===== config.mk =====
export PLATFORM = ihp-sg13g2
export DESIGN_NAME = pipelined_subtractor
export DESIGN_NICKNAME = d
export VERILOG_FILES = /design/src/rtl/pipelined_subtractor.sv
export SDC_FILE = /design/constraint.sdc
export NUM_CORES = 1
export LEC_CHECK = 0
export CAP_MARGIN = 15
export CORE_UTILIZATION = 40
export DETAILED_ROUTE_END_ITERATION = 7
export DONT_BUFFER_PORTS = 1
export GPL_ROUTABILITY_DRIVEN = 0
export PLACE_DENSITY = 0.62
export SLEW_MARGIN = 20
export SYNTH_ARGS = -nofsm -noshare
export SYNTH_HDL_FRONTEND = slang
export SYNTH_SLANG_ARGS = --single-unit

===== constraint.sdc =====
create_clock -name clk -period 2.3 [get_ports clk]
set_clock_uncertainty 0.15 [all_clocks]
set_input_delay 0.46 -clock clk [delete_from_list [all_inputs] [get_ports clk]]
set_output_delay 0.46 -clock clk [all_outputs]
set_load 0.1 [all_outputs]

===== src/rtl/pipelined_subtractor.sv =====
// pipelined_subtractor: diff = a - b - bin via carry-select blocks and a Kogge-Stone block-carry prefix.
// Latency 4 clk from input transfer to valid_out; 1 op/clk; all stages hold while valid_out & ~ready_out.
// Optional macro SUB_FLAGS_EN adds the {N,Z,C,V} flags output, kept aligned with diff.
module pipelined_subtractor #(
  parameter int WIDTH = 32,
  parameter int BLOCK = 8
) (
  input  logic             clk,
  input  logic             rst_n,
  input  logic             valid_in,
  output logic             ready_in,
  input  logic [WIDTH-1:0] a,
  input  logic [WIDTH-1:0] b,
  input  logic             bin,
  output logic             valid_out,
  input  logic             ready_out,
  output logic [WIDTH-1:0] diff,
  output logic             bout
`ifdef SUB_FLAGS_EN
  ,
  output logic [3:0]       flags
`endif
);

  localparam int NB  = WIDTH / BLOCK;
  localparam int MSB = WIDTH - 1;

  generate
    if (((WIDTH % BLOCK) != 0) || (NB < 2)) begin : g_bad_cfg
      $error("pipelined_subtractor: WIDTH must be a multiple of BLOCK with at least two blocks");
    end
  endgenerate

  // One global advance: the whole pipe moves unless a finished result is waiting on downstream.
  logic adv;
  assign adv      = ~valid_out | ready_out;
  assign ready_in = adv;

  // ---------------- Stage 1: capture a, ~b, ~bin ----------------
  logic             s1_vld;
  logic [WIDTH-1:0] s1_a;
  logic [WIDTH-1:0] s1_nb;
  logic             s1_cin;
`ifdef SUB_FLAGS_EN
  logic             s1_amsb;
  logic             s1_bmsb;
`endif

  // Stage 1 register: subtraction becomes addition of the inverted subtrahend with carry-in ~bin.
  always_ff @(posedge clk or negedge rst_n) begin
    if (!rst_n) begin
      s1_vld  <= 1'b0;
      s1_a    <= '0;
      s1_nb   <= '0;
      s1_cin  <= 1'b0;
`ifdef SUB_FLAGS_EN
      s1_amsb <= 1'b0;
      s1_bmsb <= 1'b0;
`endif
    end else if (adv) begin
      s1_vld  <= valid_in;
      s1_a    <= a;
      s1_nb   <= ~b;
      s1_cin  <= ~bin;
`ifdef SUB_FLAGS_EN
      s1_amsb <= a[MSB];
      s1_bmsb <= b[MSB];
`endif
    end
  end

  // ---------------- Stage 2: per-block sums for both carry-ins ----------------
  logic [WIDTH-1:0] s2_sum0_d;
  logic [WIDTH-1:0] s2_sum1_d;
  logic [NB-1:0]    s2_g_d;
  logic [NB-1:0]    s2_p_d;

  // Block sums with cin=0 and cin=1; G = carry with cin=0, P = carry only appears with cin=1.
  always_comb begin
    logic [BLOCK:0] t0;
    logic [BLOCK:0] t1;
    t0        = '0;
    t1        = '0;
    s2_sum0_d = '0;
    s2_sum1_d = '0;
    s2_g_d    = '0;
    s2_p_d    = '0;
    for (int k = 0; k < NB; k++) begin
      t0 = {1'b0, s1_a[k*BLOCK +: BLOCK]} + {1'b0, s1_nb[k*BLOCK +: BLOCK]};
      t1 = t0 + {{BLOCK{1'b0}}, 1'b1};
      s2_sum0_d[k*BLOCK +: BLOCK] = t0[BLOCK-1:0];
      s2_sum1_d[k*BLOCK +: BLOCK] = t1[BLOCK-1:0];
      s2_g_d[k] = t0[BLOCK];
      s2_p_d[k] = t1[BLOCK] ^ t0[BLOCK];
    end
  end

  logic             s2_vld;
  logic [WIDTH-1:0] s2_sum0;
  logic [WIDTH-1:0] s2_sum1;
  logic [NB-1:0]    s2_g;
  logic [NB-1:0]    s2_p;
  logic             s2_cin;
`ifdef SUB_FLAGS_EN
  logic             s2_amsb;
  logic             s2_bmsb;
`endif

  // Stage 2 register: block sums and block generate/propagate.
  always_ff @(posedge clk or negedge rst_n) begin
    if (!rst_n) begin
      s2_vld  <= 1'b0;
      s2_sum0 <= '0;
      s2_sum1 <= '0;
      s2_g    <= '0;
      s2_p    <= '0;
      s2_cin  <= 1'b0;
`ifdef SUB_FLAGS_EN
      s2_amsb <= 1'b0;
      s2_bmsb <= 1'b0;
`endif
    end else if (adv) begin
      s2_vld  <= s1_vld;
      s2_sum0 <= s2_sum0_d;
      s2_sum1 <= s2_sum1_d;
      s2_g    <= s2_g_d;
      s2_p    <= s2_p_d;
      s2_cin  <= s1_cin;
`ifdef SUB_FLAGS_EN
      s2_amsb <= s1_amsb;
      s2_bmsb <= s1_bmsb;
`endif
    end
  end

  // ---------------- Stage 3: block-carry prefix ----------------
  logic [NB-1:0] s3_carry_d;

  // Kogge-Stone over block G/P. The carry-in is folded into block 0 so that after the prefix
  // each G[k] is the carry out of block k.
  always_comb begin
    logic [NB-1:0] gk;
    logic [NB-1:0] pk;
    logic [NB-1:0] gn;
    logic [NB-1:0] pn;
    gk    = s2_g;
    pk    = s2_p;
    gk[0] = s2_g[0] | (s2_p[0] & s2_cin);
    pk[0] = 1'b0;
    gn    = gk;
    pn    = pk;
    for (int d = 1; d < NB; d = d * 2) begin
      gn = gk;
      pn = pk;
      for (int k = d; k < NB; k++) begin
        gn[k] = gk[k] | (pk[k] & gk[k-d]);
        pn[k] = pk[k] & pk[k-d];
      end
      gk = gn;
      pk = pn;
    end
    s3_carry_d = gk;
  end

  logic             s3_vld;
  logic [WIDTH-1:0] s3_sum0;
  logic [WIDTH-1:0] s3_sum1;
  logic [NB-1:0]    s3_sel;
  logic             s3_cout;
`ifdef SUB_FLAGS_EN
  logic             s3_amsb;
  logic             s3_bmsb;
`endif

  // Stage 3 register: block k selects on the carry into it (block 0 on the original carry-in).
  always_ff @(posedge clk or negedge rst_n) begin
    if (!rst_n) begin
      s3_vld  <= 1'b0;
      s3_sum0 <= '0;
      s3_sum1 <= '0;
      s3_sel  <= '0;
      s3_cout <= 1'b0;
`ifdef SUB_FLAGS_EN
      s3_amsb <= 1'b0;
      s3_bmsb <= 1'b0;
`endif
    end else if (adv) begin
      s3_vld  <= s2_vld;
      s3_sum0 <= s2_sum0;
      s3_sum1 <= s2_sum1;
      s3_sel  <= {s3_carry_d[NB-2:0], s2_cin};
      s3_cout <= s3_carry_d[NB-1];
`ifdef SUB_FLAGS_EN
      s3_amsb <= s2_amsb;
      s3_bmsb <= s2_bmsb;
`endif
    end
  end

  // ---------------- Stage 4: select and output ----------------
  logic [WIDTH-1:0] res_d;

  // Pick each block's precomputed sum according to its incoming carry.
  always_comb begin
    res_d = '0;
    for (int k = 0; k < NB; k++) begin
      res_d[k*BLOCK +: BLOCK] = s3_sel[k] ? s3_sum1[k*BLOCK +: BLOCK] : s3_sum0[k*BLOCK +: BLOCK];
    end
  end

  // Output register: borrow-out is the inverted final carry; everything holds under stall.
  always_ff @(posedge clk or negedge rst_n) begin
    if (!rst_n) begin
      valid_out <= 1'b0;
      diff      <= '0;
      bout      <= 1'b0;
`ifdef SUB_FLAGS_EN
      flags     <= 4'b0000;
`endif
    end else if (adv) begin
      valid_out <= s3_vld;
      diff      <= res_d;
      bout      <= ~s3_cout;
`ifdef SUB_FLAGS_EN
      flags     <= {res_d[MSB], (res_d == '0), ~s3_cout,
                    (s3_amsb ^ s3_bmsb) & (s3_amsb ^ res_d[MSB])};
`endif
    end
  end

endmodule


===== ihp-sg13g2_excerpts/config.mk =====
# From ihp-sg13g2/config.mk (excerpt)
# A value set with ?= is a default, which the design's own settings replace.
export DONT_USE_CELLS += \
sg13g2_lgcp_1 \
sg13g2_sighold \
sg13g2_slgcp_1 \
sg13g2_dfrbp_2
export IO_PLACER_V ?= Metal2
export IO_PLACER_H ?= Metal3
export MIN_ROUTING_LAYER    ?= Metal2
export MAX_ROUTING_LAYER    ?= Metal5

===== ihp-sg13g2_excerpts/tech.lef =====
# From ihp-sg13g2/lef/sg13g2_tech.lef (excerpt)
LAYER Metal2
  TYPE ROUTING ;
  DIRECTION VERTICAL ;
  PITCH 0.48 ;
  WIDTH 0.20 ;
END Metal2
LAYER Metal3
  TYPE ROUTING ;
  DIRECTION HORIZONTAL ;
  PITCH 0.42 ;
  WIDTH 0.20 ;
END Metal3
LAYER Metal4
  TYPE ROUTING ;
  DIRECTION VERTICAL ;
  PITCH 0.48 ;
  WIDTH 0.20 ;
END Metal4
LAYER Metal5
  TYPE ROUTING ;
  DIRECTION HORIZONTAL ;
  PITCH 0.42 ;
  WIDTH 0.20 ;
END Metal5
# From ihp-sg13g2/lef/sg13g2_stdcell.lef (excerpt)
SITE CoreSite
  CLASS CORE ;
  SIZE 0.48 BY 3.78 ;
END CoreSite

===== ihp-sg13g2_excerpts/setRC.tcl =====
# From ihp-sg13g2/setRC.tcl (excerpt)
# kohm/um and pF/um, for estimates until the routed wires are extracted.
set_layer_rc -layer Metal2 -resistance 2.53519E-03 -capacitance 1.69121E-04
set_layer_rc -layer Metal3 -resistance 1.54329E-03 -capacitance 1.82832E-04
set_layer_rc -layer Metal4 -resistance 6.31424E-04 -capacitance 1.66454E-04
set_layer_rc -layer Metal5 -resistance 6.84051E-04 -capacitance 8.57431E-05
set_wire_rc -signal -resistance 2.07259E-03 -capacitance 1.73072E-04
set_wire_rc -clock -resistance 2.48603E-03 -capacitance 1.44812E-04

===== ihp-sg13g2_excerpts/cells.lib =====
/* Excerpt of the cell library that the flow read, with its values unchanged. It holds, for a
   selection of cell families, the type with the most total area after synthesis (run 1). It also
   covers part of the worst setup path after synthesis (run 1). Some of that path's arcs have their
   delay table, in full. The other tables are samples, cut to their first index points. Everything
   else is left out. */
/* ihp-sg13g2/lib/sg13g2_stdcell_typ_1p20V_25C.lib */
library (sg13g2_stdcell_typ_1p20V_25C) {
  delay_model : table_lookup;
  capacitive_load_unit (1,pf);
  leakage_power_unit : "1pW";
  time_unit : "1ns";
  voltage_unit : "1V";
  input_threshold_pct_fall : 50;
  input_threshold_pct_rise : 50;
  nom_temperature : 25;
  nom_voltage : 1.2;
  output_threshold_pct_fall : 50;
  output_threshold_pct_rise : 50;
  slew_lower_threshold_pct_fall : 20;
  slew_lower_threshold_pct_rise : 20;
  slew_upper_threshold_pct_fall : 80;
  slew_upper_threshold_pct_rise : 80;
  operating_conditions (sg13g2_stdcell_typ_1p20V_25C) {
    process : 1;
    temperature : 25;
    voltage : 1.2;
  }
  power_lut_template (POWER_7x7ds1) {
    variable_1 : input_transition_time;
    variable_2 : total_output_net_capacitance;
  }
  lu_table_template (TIMING_DELAY_7x7ds1) {
    variable_1 : input_net_transition;
    variable_2 : total_output_net_capacitance;
  }
  power_lut_template (passive_POWER_7x1ds1) {
    variable_1 : input_transition_time;
  }
  cell (sg13g2_a21oi_1) {
    area : 9.072;
    cell_leakage_power : 114.477;
    pin (Y) {
      direction : "output";
      function : "!((A1*A2)+B1)";
    }
    pin (A1) {
      direction : "input";
      capacitance : 0.00301392;
    }
    pin (A2) {
      direction : "input";
      capacitance : 0.00304949;
    }
    pin (B1) {
      direction : "input";
      capacitance : 0.00287829;
    }
  }
  cell (sg13g2_buf_1) {
    area : 7.2576;
    pin (X) {
      direction : "output";
      function : "A";
      timing () {
        related_pin : "A";
        timing_sense : positive_unate;
        timing_type : combinational;
        cell_fall (TIMING_DELAY_7x7ds1) {
          index_1 ("0.0186, 0.0966, 0.174, 0.3294, 0.6408, 1.263, 2.5074");
          index_2 ("0.001, 0.0234, 0.039, 0.0648, 0.108, 0.18, 0.3");
          values ( \
            "0.0526983, 0.107891, 0.142774, 0.200168, 0.296146, 0.455843, 0.722237", \
            "0.0854813, 0.142136, 0.177085, 0.234525, 0.330515, 0.491617, 0.756459", \
            "0.105421, 0.163464, 0.198522, 0.256115, 0.352066, 0.511884, 0.778005", \
            "0.132725, 0.194589, 0.229552, 0.287209, 0.383192, 0.54323, 0.809102", \
            "0.16867, 0.237272, 0.27227, 0.32979, 0.425438, 0.585066, 0.851331", \
            "0.212305, 0.292907, 0.329177, 0.387075, 0.482603, 0.641712, 0.908017", \
            "0.262584, 0.362418, 0.402889, 0.463657, 0.559591, 0.719389, 0.985341" \
          );
        }
      }
    }
    pin (A) {
      direction : "input";
      capacitance : 0.00226339;
    }
  }
  cell (sg13g2_dfrbpq_1) {
    area : 48.9888;
    cell_leakage_power : 510.516;
    pin (Q) {
      direction : "output";
      function : "IQ";
    }
    pin (CLK) {
      direction : "input";
      capacitance : 0.00276968;
      internal_power () {
        rise_power (passive_POWER_7x1ds1) {
          index_1 ("0.0186, 0.0966, 0.174");
          values ( \
            "0.0110468, 0.0106605, 0.0106869" \
          );
        }
      }
    }
    pin (D) {
      direction : "input";
      capacitance : 0.00141962;
    }
    pin (RESET_B) {
      direction : "input";
      capacitance : 0.00508666;
    }
    ff (IQ,IQN) {
      clear : "RESET_B'";
      clocked_on : "CLK";
      next_state : "D";
    }
  }
  cell (sg13g2_inv_1) {
    area : 5.4432;
    pin (Y) {
      direction : "output";
      function : "!(A)";
      timing () {
        related_pin : "A";
        timing_sense : negative_unate;
        timing_type : combinational;
        cell_rise (TIMING_DELAY_7x7ds1) {
          index_1 ("0.0186, 0.0966, 0.174, 0.3294, 0.6408, 1.263, 2.5074");
          index_2 ("0.001, 0.0234, 0.039, 0.0648, 0.108, 0.18, 0.3");
          values ( \
            "0.0205647, 0.0848969, 0.128137, 0.199515, 0.318905, 0.518173, 0.849492", \
            "0.0398334, 0.127379, 0.172342, 0.243951, 0.363448, 0.563548, 0.894211", \
            "0.0494593, 0.16103, 0.211237, 0.285953, 0.405855, 0.604919, 0.93662", \
            "0.06145, 0.213087, 0.276414, 0.363301, 0.491278, 0.693125, 1.02497", \
            "0.0755205, 0.288689, 0.374069, 0.487653, 0.64212, 0.86334, 1.20383", \
            "0.0904964, 0.386189, 0.508826, 0.663145, 0.869187, 1.1435, 1.52963", \
            "0.103076, 0.507299, 0.680755, 0.904929, 1.19043, 1.56201, 2.05537" \
          );
        }
      }
    }
    pin (A) {
      direction : "input";
      capacitance : 0.00286745;
    }
  }
  cell (sg13g2_mux2_1) {
    area : 18.144;
    cell_leakage_power : 246.339;
    pin (X) {
      direction : "output";
      function : "(!S*A0)+(S*A1)";
      internal_power () {
        related_pin : "S";
        rise_power (POWER_7x7ds1) {
          index_1 ("0.0186, 0.0966");
          index_2 ("0.001, 0.0234, 0.039");
          values ( \
            "0.00907677, 0.00945737, 0.00948487", \
            "0.00898543, 0.00934673, 0.00940513" \
          );
        }
      }
    }
    pin (A0) {
      direction : "input";
      capacitance : 0.00278055;
    }
    pin (A1) {
      direction : "input";
      capacitance : 0.00288461;
    }
    pin (S) {
      direction : "input";
      capacitance : 0.00505031;
    }
  }
}

== After elaboration in Yosys (flattened, before gate mapping) ==
Index checks and enable logic that the tools add are counted.

* Logic and storage cells: 53
* Flip-flop bits (word level): 244
* Input port bits: 69

* Add/sub/neg operators: 8
* Bitwise logic cells: 23
* Muxes and demuxes: 4

{| class="wikitable"
|+ Operator list
! cell !! count
|-
| $add A8 B8 Y9 || 4
|-
| $add A9 B1 Y9 const B || 4
|-
| $mux W8 || 4
|-
| $not A32 Y32 || 1
|-
| $and A1 B1 Y1 || 8
|-
| $or A1 B1 Y1 || 7
|-
| $xor A1 B1 Y1 || 4
|-
| $not A1 Y1 || 3
|}

== Depth between registers and ports, before layout ==
Gate-level depths: netlist (run 1).

* Word-level depth: 6
* Gate-level depth with buffers: 10
* Depth with buffers taken out: 8

== Least setup slack after synthesis (run 1) ==
OpenSTA, ideal clock, no wires.

* Path type: reg-to-output
* From: reg valid_out
* To: out ready_in
* Path slack: 0.327 ns
* Cell stages (with the launch flop): 7
* Arrival: 1.363 ns
* Buffers on the path: 4
* Cell sequence: dfrbpq_1 > nor2b_1 > buf_1 > inv_1 > buf_1 > buf_1 > buf_1

* Word-level cells in the longest chain between the ends: 2

{| class="wikitable"
|+ Ends and longest elaborated chain
! item !! line !! source
|-
| from (decl) || 15 || <nowiki>output logic valid_out,</nowiki>
|-
| from (signal assigned) || 221 || <nowiki>valid_out <= s3_vld;</nowiki>
|-
| $not A1 Y1 || 36 || <nowiki>assign adv = ~valid_out | ready_out;</nowiki>
|-
| $or A1 B1 Y1 || 36 ||
|-
| to (decl) || 11 || <nowiki>output logic ready_in,</nowiki>
|}

No other way between the ends.

== Worst setup path after layout (run 1) ==
* From: reg s1_a[16]
* To: reg s2_sum1[23]

* Word-level cells in the longest chain between the ends: 2

{| class="wikitable"
|+ Ends and longest elaborated chain
! item !! line !! source
|-
| from (decl) || 41 || <nowiki>logic [WIDTH-1:0] s1_a;</nowiki>
|-
| from (signal assigned) || 53 || <nowiki>s1_a <= '0;</nowiki>
|-
| from (signal assigned) || 62 || <nowiki>s1_a <= a;</nowiki>
|-
| $add A8 B8 Y9 || 89 || <nowiki>t0 = {1'b0, s1_a[k*BLOCK +: BLOCK]} + {1'b0, s1_nb[k*BLOCK +: BLOCK]};</nowiki>
|-
| $add A9 B1 Y9 || 90 || <nowiki>t1 = t0 + {{BLOCK{1'b0}}, 1'b1};</nowiki>
|-
| to (signal assigned) || 125 || <nowiki>s2_sum1 <= s2_sum1_d;</nowiki>
|-
| to (decl) || 100 || <nowiki>logic [WIDTH-1:0] s2_sum1;</nowiki>
|}

No other way between the ends.
A chain may end at the register's enable or synchronous reset.

== Cells and area after synthesis (run 1), for the excerpt's cell types ==
{| class="wikitable"
|+ Instances and area
! library cell !! count !! total area (sq um)
|-
| dfrbpq_1 || 244 || 11953.3
|-
| mux2_1 || 98 || 1778.1
|-
| a21oi_1 || 118 || 1070.5
|-
| buf_1 || 77 || 558.8
|-
| inv_1 || 26 || 141.5
|-
| other types (26) || 567 || 5575.3
|-
| all cells || 1130 || 21077.5
|}

== Slew, load and delay along the worst setup path after synthesis (run 1) ==
OpenSTA, ideal clock, no wires.

* Path type: reg-to-output
* Launch clock arrival: 0.0000 ns

{| class="wikitable"
|+ Arcs
! library cell !! arc !! transitions !! input transition (ns) !! load capacitance (pF) !! cell delay (ns)
|-
| dfrbpq_1 || CLK to Q || rise to fall || 0.0000 || 0.1022 || 0.3747
|-
| nor2b_1 || B_N to Y || fall to fall || 0.3140 || 0.0022 || 0.1422
|-
| buf_1 || A to X || fall to fall || 0.0306 || 0.0101 || 0.0802
|-
| inv_1 || A to Y || fall to rise || 0.0412 || 0.0046 || 0.0375
|-
| buf_1 || A to X || rise to rise || 0.0313 || 0.0253 || 0.1262
|-
| buf_1 || A to X || rise to rise || 0.1115 || 0.0257 || 0.1597
|-
| buf_1 || A to X || rise to rise || 0.1132 || 0.1270 || 0.4426
|}

* Arrival: 1.3631 ns
* Required time: 1.6900 ns
* Path slack: 0.3269 ns

==> results of run 1 <==
-- flip-flops by register name, indices dropped and copies added, names as in the netlist --
signal / count
bout: 1
diff: 32
s1_a: 32
s1_cin: 1
s1_nb: 32
s1_vld: 1
s2_cin: 1
s2_g: 4
s2_p: 4
s2_sum0: 32
s2_sum1: 32
s2_vld: 1
s3_cout: 1
s3_sel: 4
s3_sum0: 32
s3_sum1: 32
s3_vld: 1
valid_out: 1
-- layout by cell type (no fill, tap or decap) --
| cell | synthesis | layout |
|---|---|---|
| a22oi_1 | 9 | 9 |
| nand3b_1 | 7 | 7 |
| a21o_1 | 17 | 17 |
| buf_16 | 0 | 32 |
| or2_1 | 9 | 9 |
| xnor2_1 | 50 | 50 |
| nand2_1 | 109 | 109 |
| o21ai_1 | 105 | 105 |
| and2_1 | 15 | 15 |
| nor2b_1 | 37 | 37 |
| nand2b_1 | 7 | 7 |
| buf_1 | 77 | 70 |
| a221oi_1 | 12 | 12 |
| a21oi_1 | 118 | 118 |
| mux2_1 | 98 | 98 |
| xor2_1 | 33 | 33 |
| or3_2 | 1 | 1 |
| and3_1 | 6 | 6 |
| nor3_2 | 2 | 2 |
| and4_1 | 3 | 3 |
| nor4_1 | 5 | 5 |
| inv_4 | 0 | 1 |
| nand3_1 | 13 | 13 |
| inv_1 | 26 | 26 |
| buf_8 | 5 | 10 |
| dfrbpq_1 | 244 | 244 |
| or4_1 | 1 | 1 |
| nor3_1 | 15 | 15 |
| or3_1 | 2 | 2 |
| nor2_1 | 91 | 91 |
| nand4_1 | 6 | 6 |
| buf_2 | 5 | 9 |
-- area by class of cell --
cell class                      count  area, um^2
Inverter                           26         142
Clock buffer                       41        1660
Timing Repair Buffer               80         613
Sequential cell                   244       12000
Clock inverter                      1        10.9
Multi-Input combinational cell    771        8230
Fill cell                        2997       29300
-- power groups by stage --
| stage | sequential [uW] | combinational, uW | clock [uW] |
|---|---|---|---|
| floorplan | 9690 | 3390 | 0 |
| global placement | 10100 | 3800 | 0 |
| detailed placement | 10100 | 3860 | 0 |
| CTS | 10100 | 3870 | 3600 |
| global route | 10200 | 4340 | 3750 |
| finish | 9990 | 3840 | 3540 |
-- metrics by stage --
step                cell area [um^2]  hold WS [ps]
detailed placement             20900           124
floorplan                      21100          97.7
global route                   22600          39.3
global placement               20900           116
finish                         22600          86.3
CTS                            22600          53.9
-- routing by layer --
layer	part of all wire (%)	track usage (%)	up-vias
Metal1	-	-	4099
Metal2	53	14.5	3437
Metal3	46	10.4	40
Metal4	0.70	0	0
Metal5	0	0	-
-- worst register-to-register path: cells and delay by family, from the launching register on --
kind / cells / stage delay [ps]
xor+xnor: 2 / 340
flops: 1 / 210
compound gates: 3 / 560
simple gates: 3 / 530
-- worst paths after layout --
path / end / slack, ps
max reg2reg: s2_sum1[23] / 390
max: s2_sum1[23] / 390
min reg2reg: s3_sum0[24] / 130
min: s1_nb[6] / 90
min in group asynchronous: s1_cin / 160
max in group asynchronous: s2_g[1] / 1650
-- cells by family after synthesis --
| kind of cell | share of synthesized area (%) |
|---|---|
| AO/OA/AOI/OAI | 11.9 |
| XOR/XNOR | 5.72 |
| buffers and inverters | 4.24 |
| flip-flops | 56.7 |
| multiplexers | 8.44 |
| AND/OR/NAND/NOR | 13.0 |
==> flow_summary_export.csv, run 1 <==
group,metric,value,unit
run_status,status,"finished clean",
timing,worst_slack,388,ps
placed_design,hpwl,23.1,mm
synth,synth_nets,1199,
die,start_util,40.6,%
clock_network,cts_buffer_depth,3,
routing,postRouteWirelength,32.4,mm
hold_path,hold_start,"b[6]",
final_layout,drive_gt1_share,4.73,%
die,die_w,265,um
clock_network,cts_setup_buffers,0,
clock_network,cts-htree-levels,3,
synth,synth_top_area_cell,"dfrbpq_1",
routing,wl_metal4,226,um
timing,drv_fanout,0,
critical_path,crit_family,"compound AO/OA/AOI/OAI gates",
synth,syn-cell-area,0.0211,mm^2
pwr,p_leak,1.98,uW
timing,hold_violations,0,
critical_path,worst-path-stages,8,
global_routing,antenna_found_initial,0,
synth,synth.area.top_cells,"dfrbpq_1 57%, mux2_1 8.4%, a21oi_1 5.1%",
critical_path,end_kind,"flop",
final_layout,diodes,0,
routing,dr_wl_metal3,15.1,mm
timing,maxSlewViolCount,0,
synth,synthCells,1130,
pwr,seq_power_share,57.5,%
placed_design,placed_cells,1121,
routing,drt_first_iter_violations,300,
placed_design,numPortBuffers,0,
synth,post-synth-top-count-cell,"dfrbpq_1",
pwr,max-vdd-ir-drop,7.78,mV
die,fp.dieArea,0.0700,mm^2
routing,wl_per_cell,27.9,um
pwr,p_sw_share,27.9,%
timing,worstMarginPinSlew,486,ps
die,die_y,265,um
hold_path,min_path_cells,1,
global_routing,grt_overflow,0,
synth,synth_area_per_cell,18.7,um^2
die,ios,104,
clock_network,clk_latency,290,ps
die,core_area,0.0519,mm^2
pwr,clockPowerShare,20.4,%
synth,synth_top_area_share,56.7,%
timing,fmax,523,MHz
final_layout,layout.nets,1232,
critical_path,max_stage_delay,340,ps
final_layout,utilization,43.6,%
flow_run,drv_cap,0,
global_routing,grtUsageTotal,6.14,%
routing,final_antenna_net_count,0,
pwr,combPwrFrac,22.1,%
pwr,power.net_switching,4840,uW
die,rows,60,
routing,metal2_length,17.2,mm
clock_network,cts_hold_buf,0,
clock_network,numCtsBuffers,40,
timing,finalSetupViolations,0,
timing,tns,0,ps
die,nWellTaps,0,
routing,drc,0,
global_routing,grt_max_degree,245,
synth,synth-main-ff-cell,"dfrbpq_1",
critical_path,path_class,"reg2reg",
critical_path,crit_required,2320,ps
timing,final.period_utilization,83.1,%
critical_path,path_cells,"and2_1 > a221oi_1 > a221oi_1 > nor4_1 > nor3_1 > xnor2_1 > xnor2_1 > o21ai_1",
clock_network,path_clk_slew,30,ps
final_layout,layout.cells.non_filler,1163,
pwr,power.density,768,mW/mm^2
synth,synth_cell_types,31,
synth,ys_ff_latch,244,
final_layout,syn_to_final_growth,7.29,%
synth,synth_common_cells,"244 x dfrbpq_1, 118 x a21oi_1, 109 x nand2_1, 105 x o21ai_1, 98 x mux2_1",
synth,ys_seq_area_share,56.7,%
clock_network,cts_tree,"done",
critical_path,path_buf_inv,0,
clock_network,post_cts_resized,0,
timing,layout_min_cycle_time,1910,ps
critical_path,start_kind,"flop",
critical_path,crit_path_max_fanout,4,
timing,slew_headroom,80.6,%
synth,yosysWarnings,1,
global_routing,first_global_vias,7991,
pwr,internal_power,12500,uW
routing,drt_pass1_iterations,4,
routing,vias,7576,
clock_network,clkSinkCount,244,
hold_path,holdCritPathClass,"in2reg",
routing,via_per_inst,6.51,
global_routing,grt_pass1_wl,51.7,mm
critical_path,cpMaxStageDelayCell,"a221oi_1",
clock_network,cts_root_buffer,"buf_8",
pwr,finalPower,17400,uW
critical_path,startpoint,"s1_a[16]",
critical_path,arrival,1930,ps
placed_design,dp_slack,395,ps
timing,rsz0062_at_grt,"false",
critical_path,reg2reg_depth,8,
critical_path,reg2reg_from,"s1_a[16]",
No activity file was read; power rests on OpenSTA's default activity.
==> run 2: changes to the inputs <==
==> constraint.sdc (replaced) <==
create_clock -name clk -period 1.85 [get_ports clk]
set_clock_uncertainty 0.15 [all_clocks]
set_input_delay 0.37 -clock clk [delete_from_list [all_inputs] [get_ports clk]]
set_output_delay 0.37 -clock clk [all_outputs]
set_load 0.1 [all_outputs]
==> flow_summary_export.csv, run 2 (synthesis gave the netlist of run 1 again) <==
group,metric,value,unit
run_status,status,"finished clean",
final_layout,layout.nets,1296,
critical_path,cpMaxStageDelayCell,"a221oi_1",
die,core_area,0.0519,mm^2
timing,final.period_utilization,94.6,%
global_routing,grt_max_degree,245,
timing,maxSlewViolCount,0,
critical_path,rrSetupSlack,100,ps
routing,postRouteWirelength,32.6,mm
flow_run,drv_cap,0,
timing,fmax,571,MHz
global_routing,grt_overflow,0,
placed_design,hpwl,23.3,mm
final_layout,syn_to_final_growth,11.5,%
hold_path,holdCritPathClass,"in2reg",
routing,via_per_inst,6.34,
critical_path,start_kind,"flop",
timing,worst_slack,99.3,ps
clock_network,cts-htree-levels,3,
critical_path,r2r-end,"s2_sum1[15]",
placed_design,numPortBuffers,0,
global_routing,grtUsageTotal,6.14,%
clock_network,clk_latency,290,ps
routing,vias,7782,
clock_network,cts_buffer_depth,3,
final_layout,final_common_cell,"dfrbpq_1",
timing,worst_hold_slack,39.7,ps
clock_network,clkSinkCount,244,
final_layout,mostFrequentLayoutCells,"244 x dfrbpq_1, 117 x a21oi_1, 109 x nand2_1",
timing,finalSetupViolations,0,
clock_network,cts_tree,"done",
timing,layout_min_cycle_time,1750,ps
critical_path,arrival,1770,ps
critical_path,path_cells,"and2_1 > a221oi_1 > buf_2 > a221oi_1 > nor4_1 > nor3_2 > xnor2_1 > xnor2_1 > o21ai_1",
critical_path,end_kind,"flop",
clock_network,cts_root_buffer,"buf_8",
timing,drv_fanout,0,
clock_network,path_clk_slew,20,ps
critical_path,path_class,"reg2reg",
critical_path,reg2reg_from,"s1_a[8]",
final_layout,diodes,0,
global_routing,grt_pass1_wl,51.7,mm
critical_path,crit_path_end,"s2_sum1[15]",
pwr,max-vdd-ir-drop,8.85,mV
critical_path,crit_required,1870,ps
pwr,power.density,928,mW/mm^2
die,nWellTaps,0,
die,start_util,40.6,%
routing,drt_pass1_iterations,4,
die,fp.dieArea,0.0700,mm^2
critical_path,max_stage_delay,250,ps
routing,wl_per_cell,26.6,um
placed_design,dp_slack,40.8,ps
clock_network,numCtsBuffers,40,
final_layout,fillers,2969,
pwr,p_leak,1.94,uW
final_layout,drive_gt1_share,5.22,%
timing,worstMarginPinSlew,478,ps
global_routing,antenna_found_initial,0,
routing,drt_first_iter_violations,356,
critical_path,reg2reg_depth,9,
timing,slew_headroom,80.9,%
die,die_y,265,um
timing,hold_violations,0,
routing,drc,0,
final_layout,utilization,45.2,%
die,ios,104,
global_routing,first_global_vias,8114,
routing,final_antenna_net_count,0,
die,rows,60,
critical_path,startpoint,"s1_a[8]",
die,die_w,265,um
critical_path,crit_path_max_fanout,4,
run 2: final cells by class:
| cell class | count | area, um^2 | share of cell area [%] |
|---|---|---|---|
| Timing Repair Buffer | 144 | 1480 | 6.30 |
| Sequential cell | 244 | 12000 | 50.9 |
| Clock buffer | 41 | 1660 | 7.08 |
| Multi-Input combinational cell | 771 | 8240 | 35.1 |
| Inverter | 26 | 142 | 0.602 |
| Clock inverter | 1 | 10.9 | 0.0463 |
run 2: stage by stage:
step	TNS (ps)	total power (uW)	cell area, um^2	cells
after floorplan	0	16300	21100	1130
after global placement	0	17300	21100	1141
after detailed placement	0	17400	21100	1141
after CTS	0	21900	23400	1217
after global routing	-27.0	23000	23500	1227
final	0	21800	23500	1227
run 2: where the power goes:
part | switching [uW] | internal [uW] | total, uW
registers | 2100 | 10300 | 12400
clock network | 1520 | 2870 | 4390
logic | 2440 | 2560 | 5000
total | 6070 | 15700 | 21800
run 2: metal layers:
| layer | track usage, % | wire length [um] | part of all wire (%) |
|---|---|---|---|
| Metal4 | 0.0740 | 244 | 0.75 |
| Metal3 | 10.3 | 15000 | 46 |
| Metal5 | 0 | 0 | 0 |
| Metal2 | 14.6 | 17300 | 53 |
run 2: worst min-delay path by stage:
| stage | from | end | slack, ps | cells after the start |
|---|---|---|---|---|
| 6_report | a[13] | s1_a[13] | 40 | 2 |
| 2_1_floorplan | s3_cout | bout | 100 | 1 |
| 3_5_place_dp | s3_sum0[24] | s3_sum0[24] | 120 | 2 |
| 3_3_place_gp | s3_cout | bout | 120 | 1 |
| 5_1_grt | a[13] | s1_a[13] | 2 | 2 |
| 4_1_cts | a[27] | s1_a[27] | 0.03 | 2 |
run 2: what timing repair did:
action,4_1_cts,5_1_grt
setup buffers,0,7
resized for setup,0,2
endpoints found under the setup margin,0,18
hold endpoints to repair,34,3
hold buffers,34,3
run 2: critical path, delay by kind of cell, from the launching register on:
family / cells / cell delay [ps]
AOI/OAI and AO/OA: 3 / 400
buffers and inverters: 1 / 120
xor gates and xnor gates: 2 / 310
and+or+nand+nor: 3 / 440
DFF: 1 / 210
==> run 3: changes to the inputs <==
--- a/config.mk
+++ b/config.mk
@@ -11,6 +11,8 @@
 export DONT_BUFFER_PORTS = 1
 export GPL_ROUTABILITY_DRIVEN = 0
 export PLACE_DENSITY = 0.62
+export REMOVE_ABC_BUFFERS = 1
+export SKIP_CTS_REPAIR_TIMING = 1
 export SLEW_MARGIN = 20
 export SYNTH_ARGS = -nofsm -noshare
 export SYNTH_HDL_FRONTEND = slang
==> flow_summary_export.csv, run 3 (synthesis gave the netlist of run 1 again) <==
group,metric,value,unit
timing,maxSlewViolCount,0,
critical_path,crit_path_max_fanout,7,
clock_network,cts-htree-levels,3,
routing,drt_first_iter_violations,335,
routing,dr_wl_metal3,14.3,mm
die,die_y,265,um
clock_network,cts_tree,"done",
clock_network,cts_root_buffer,"buf_8",
routing,wl_per_cell,26.1,um
hold_path,holdCritPathClass,"in2reg",
clock_network,clkSinkCount,244,
critical_path,end_kind,"flop",
timing,worst_slack,80.3,ps
die,start_util,40.6,%
die,core_area,0.0519,mm^2
global_routing,grt_pass1_wl,50.6,mm
clock_network,numCtsBuffers,40,
routing,via_per_inst,6.25,
final_layout,diodes,0,
die,rows,60,
die,nWellTaps,0,
placed_design,numPortBuffers,0,
final_layout,utilization,45.6,%
routing,vias,7778,
placed_design,placed_cells,1152,
final_layout,syn_to_final_growth,12.4,%
placed_design,dpl-instance-area,0.0213,mm^2
flow_run,drv_cap,0,
pwr,p_leak,1.93,uW
timing,layout_min_cycle_time,1770,ps
final_layout,final_area,0.0237,mm^2
final_layout,layout.cells.non_filler,1244,
final_layout,final_common_cell,"dfrbpq_1",
final_layout,drive_gt1_share,6.43,%
final_layout,mostFrequentLayoutCells,"244 x dfrbpq_1, 117 x a21oi_1, 109 x nand2_1",
timing,finalSetupViolations,0,
timing,hold_violations,0,
routing,final_antenna_net_count,0,
clock_network,clk_latency,300,ps
critical_path,start_kind,"flop",
global_routing,grtUsageTotal,6.01,%
die,fp.dieArea,0.0700,mm^2
critical_path,arrival,1790,ps
routing,metal2_length,17.9,mm
timing,slew_headroom,81.2,%
final_layout,layout.nets,1313,
routing,top_layer_used,"Metal4",
routing,wl_metal4,220,um
clock_network,cts_buffer_depth,3,
global_routing,first_global_vias,7837,
placed_design,dp_slack,-12.0,ps
timing,final.period_utilization,95.7,%
pwr,power.density,925,mW/mm^2
timing,fmax,565,MHz
timing,worstMarginPinSlew,472,ps
timing,drv_fanout,0,
pwr,max-vdd-ir-drop,7.61,mV
critical_path,crit_required,1870,ps
global_routing,antenna_found_initial,0,
run_status,status,"finished clean",
clock_network,path_clk_slew,30,ps
placed_design,hpwl,22.5,mm
critical_path,path_class,"reg2reg",
routing,drt_pass1_iterations,4,
routing,postRouteWirelength,32.4,mm
die,die_w,265,um
global_routing,grt_overflow,0,
routing,drc,0,
die,ios,104,
global_routing,grt_max_degree,245,
## run 3: critical path, cell delays in order, from the launching register on
cell and delay (ps):
dfrbpq_1 210, or2_1 130, a221oi_1 130, buf_2 130, a221oi_1 130, buf_1 110, nor3_2 200, xnor2_1 150
xnor2_1 130, xnor2_1 110, a21oi_1 70
## run 3: cell type report
class                   instances  area (um^2)
repair buffers                161         1620
clock inverters                 1         10.9
fillers                      2933        28200
multi-input cells             771         8290
clock buffers                  41         1660
inverters                      26          142
flip-flops and latches        244        12000
## run 3: worst paths after layout
check	start	end	slack, ps	cells past startpoint
min	a[19]	s1_a[19]	30	2
min in group asynchronous	rst_n	valid_out	60	0
min reg2reg	s3_cout	bout	120	1
max	s1_a[9]	s2_sum1[13]	80	10
max reg2reg	s1_a[9]	s2_sum1[13]	80	10
max in group asynchronous	rst_n	diff[26]	1320	0
## run 3: where the power goes
group          switching (uW)  internal [uW]  total [uW]
Clock                    1540           2870        4410
Sequential               2090          10300       12400
Combinational            2470           2640        5110
## run 3: per-layer routing
| layer | GRT usage [%] | vias to the layer above |
|---|---|---|
| Metal1 | - | 4264 |
| Metal5 | 0 | - |
| Metal2 | 14.7 | 3468 |
| Metal4 | 0 | 0 |
| Metal3 | 9.79 | 46 |
## run 3: metrics by stage
step / TNS (ps) / total power [uW] / hold WS, ps
final: 0 / 21900 / 28.3
after detailed placement: -12.0 / 17400 / 120
after global routing: -53.8 / 23000 / 8.24
after floorplan: -1591360 / 16400 / 99.0
after CTS: 0 / 21900 / -38.2
after global placement: 0 / 17300 / 120
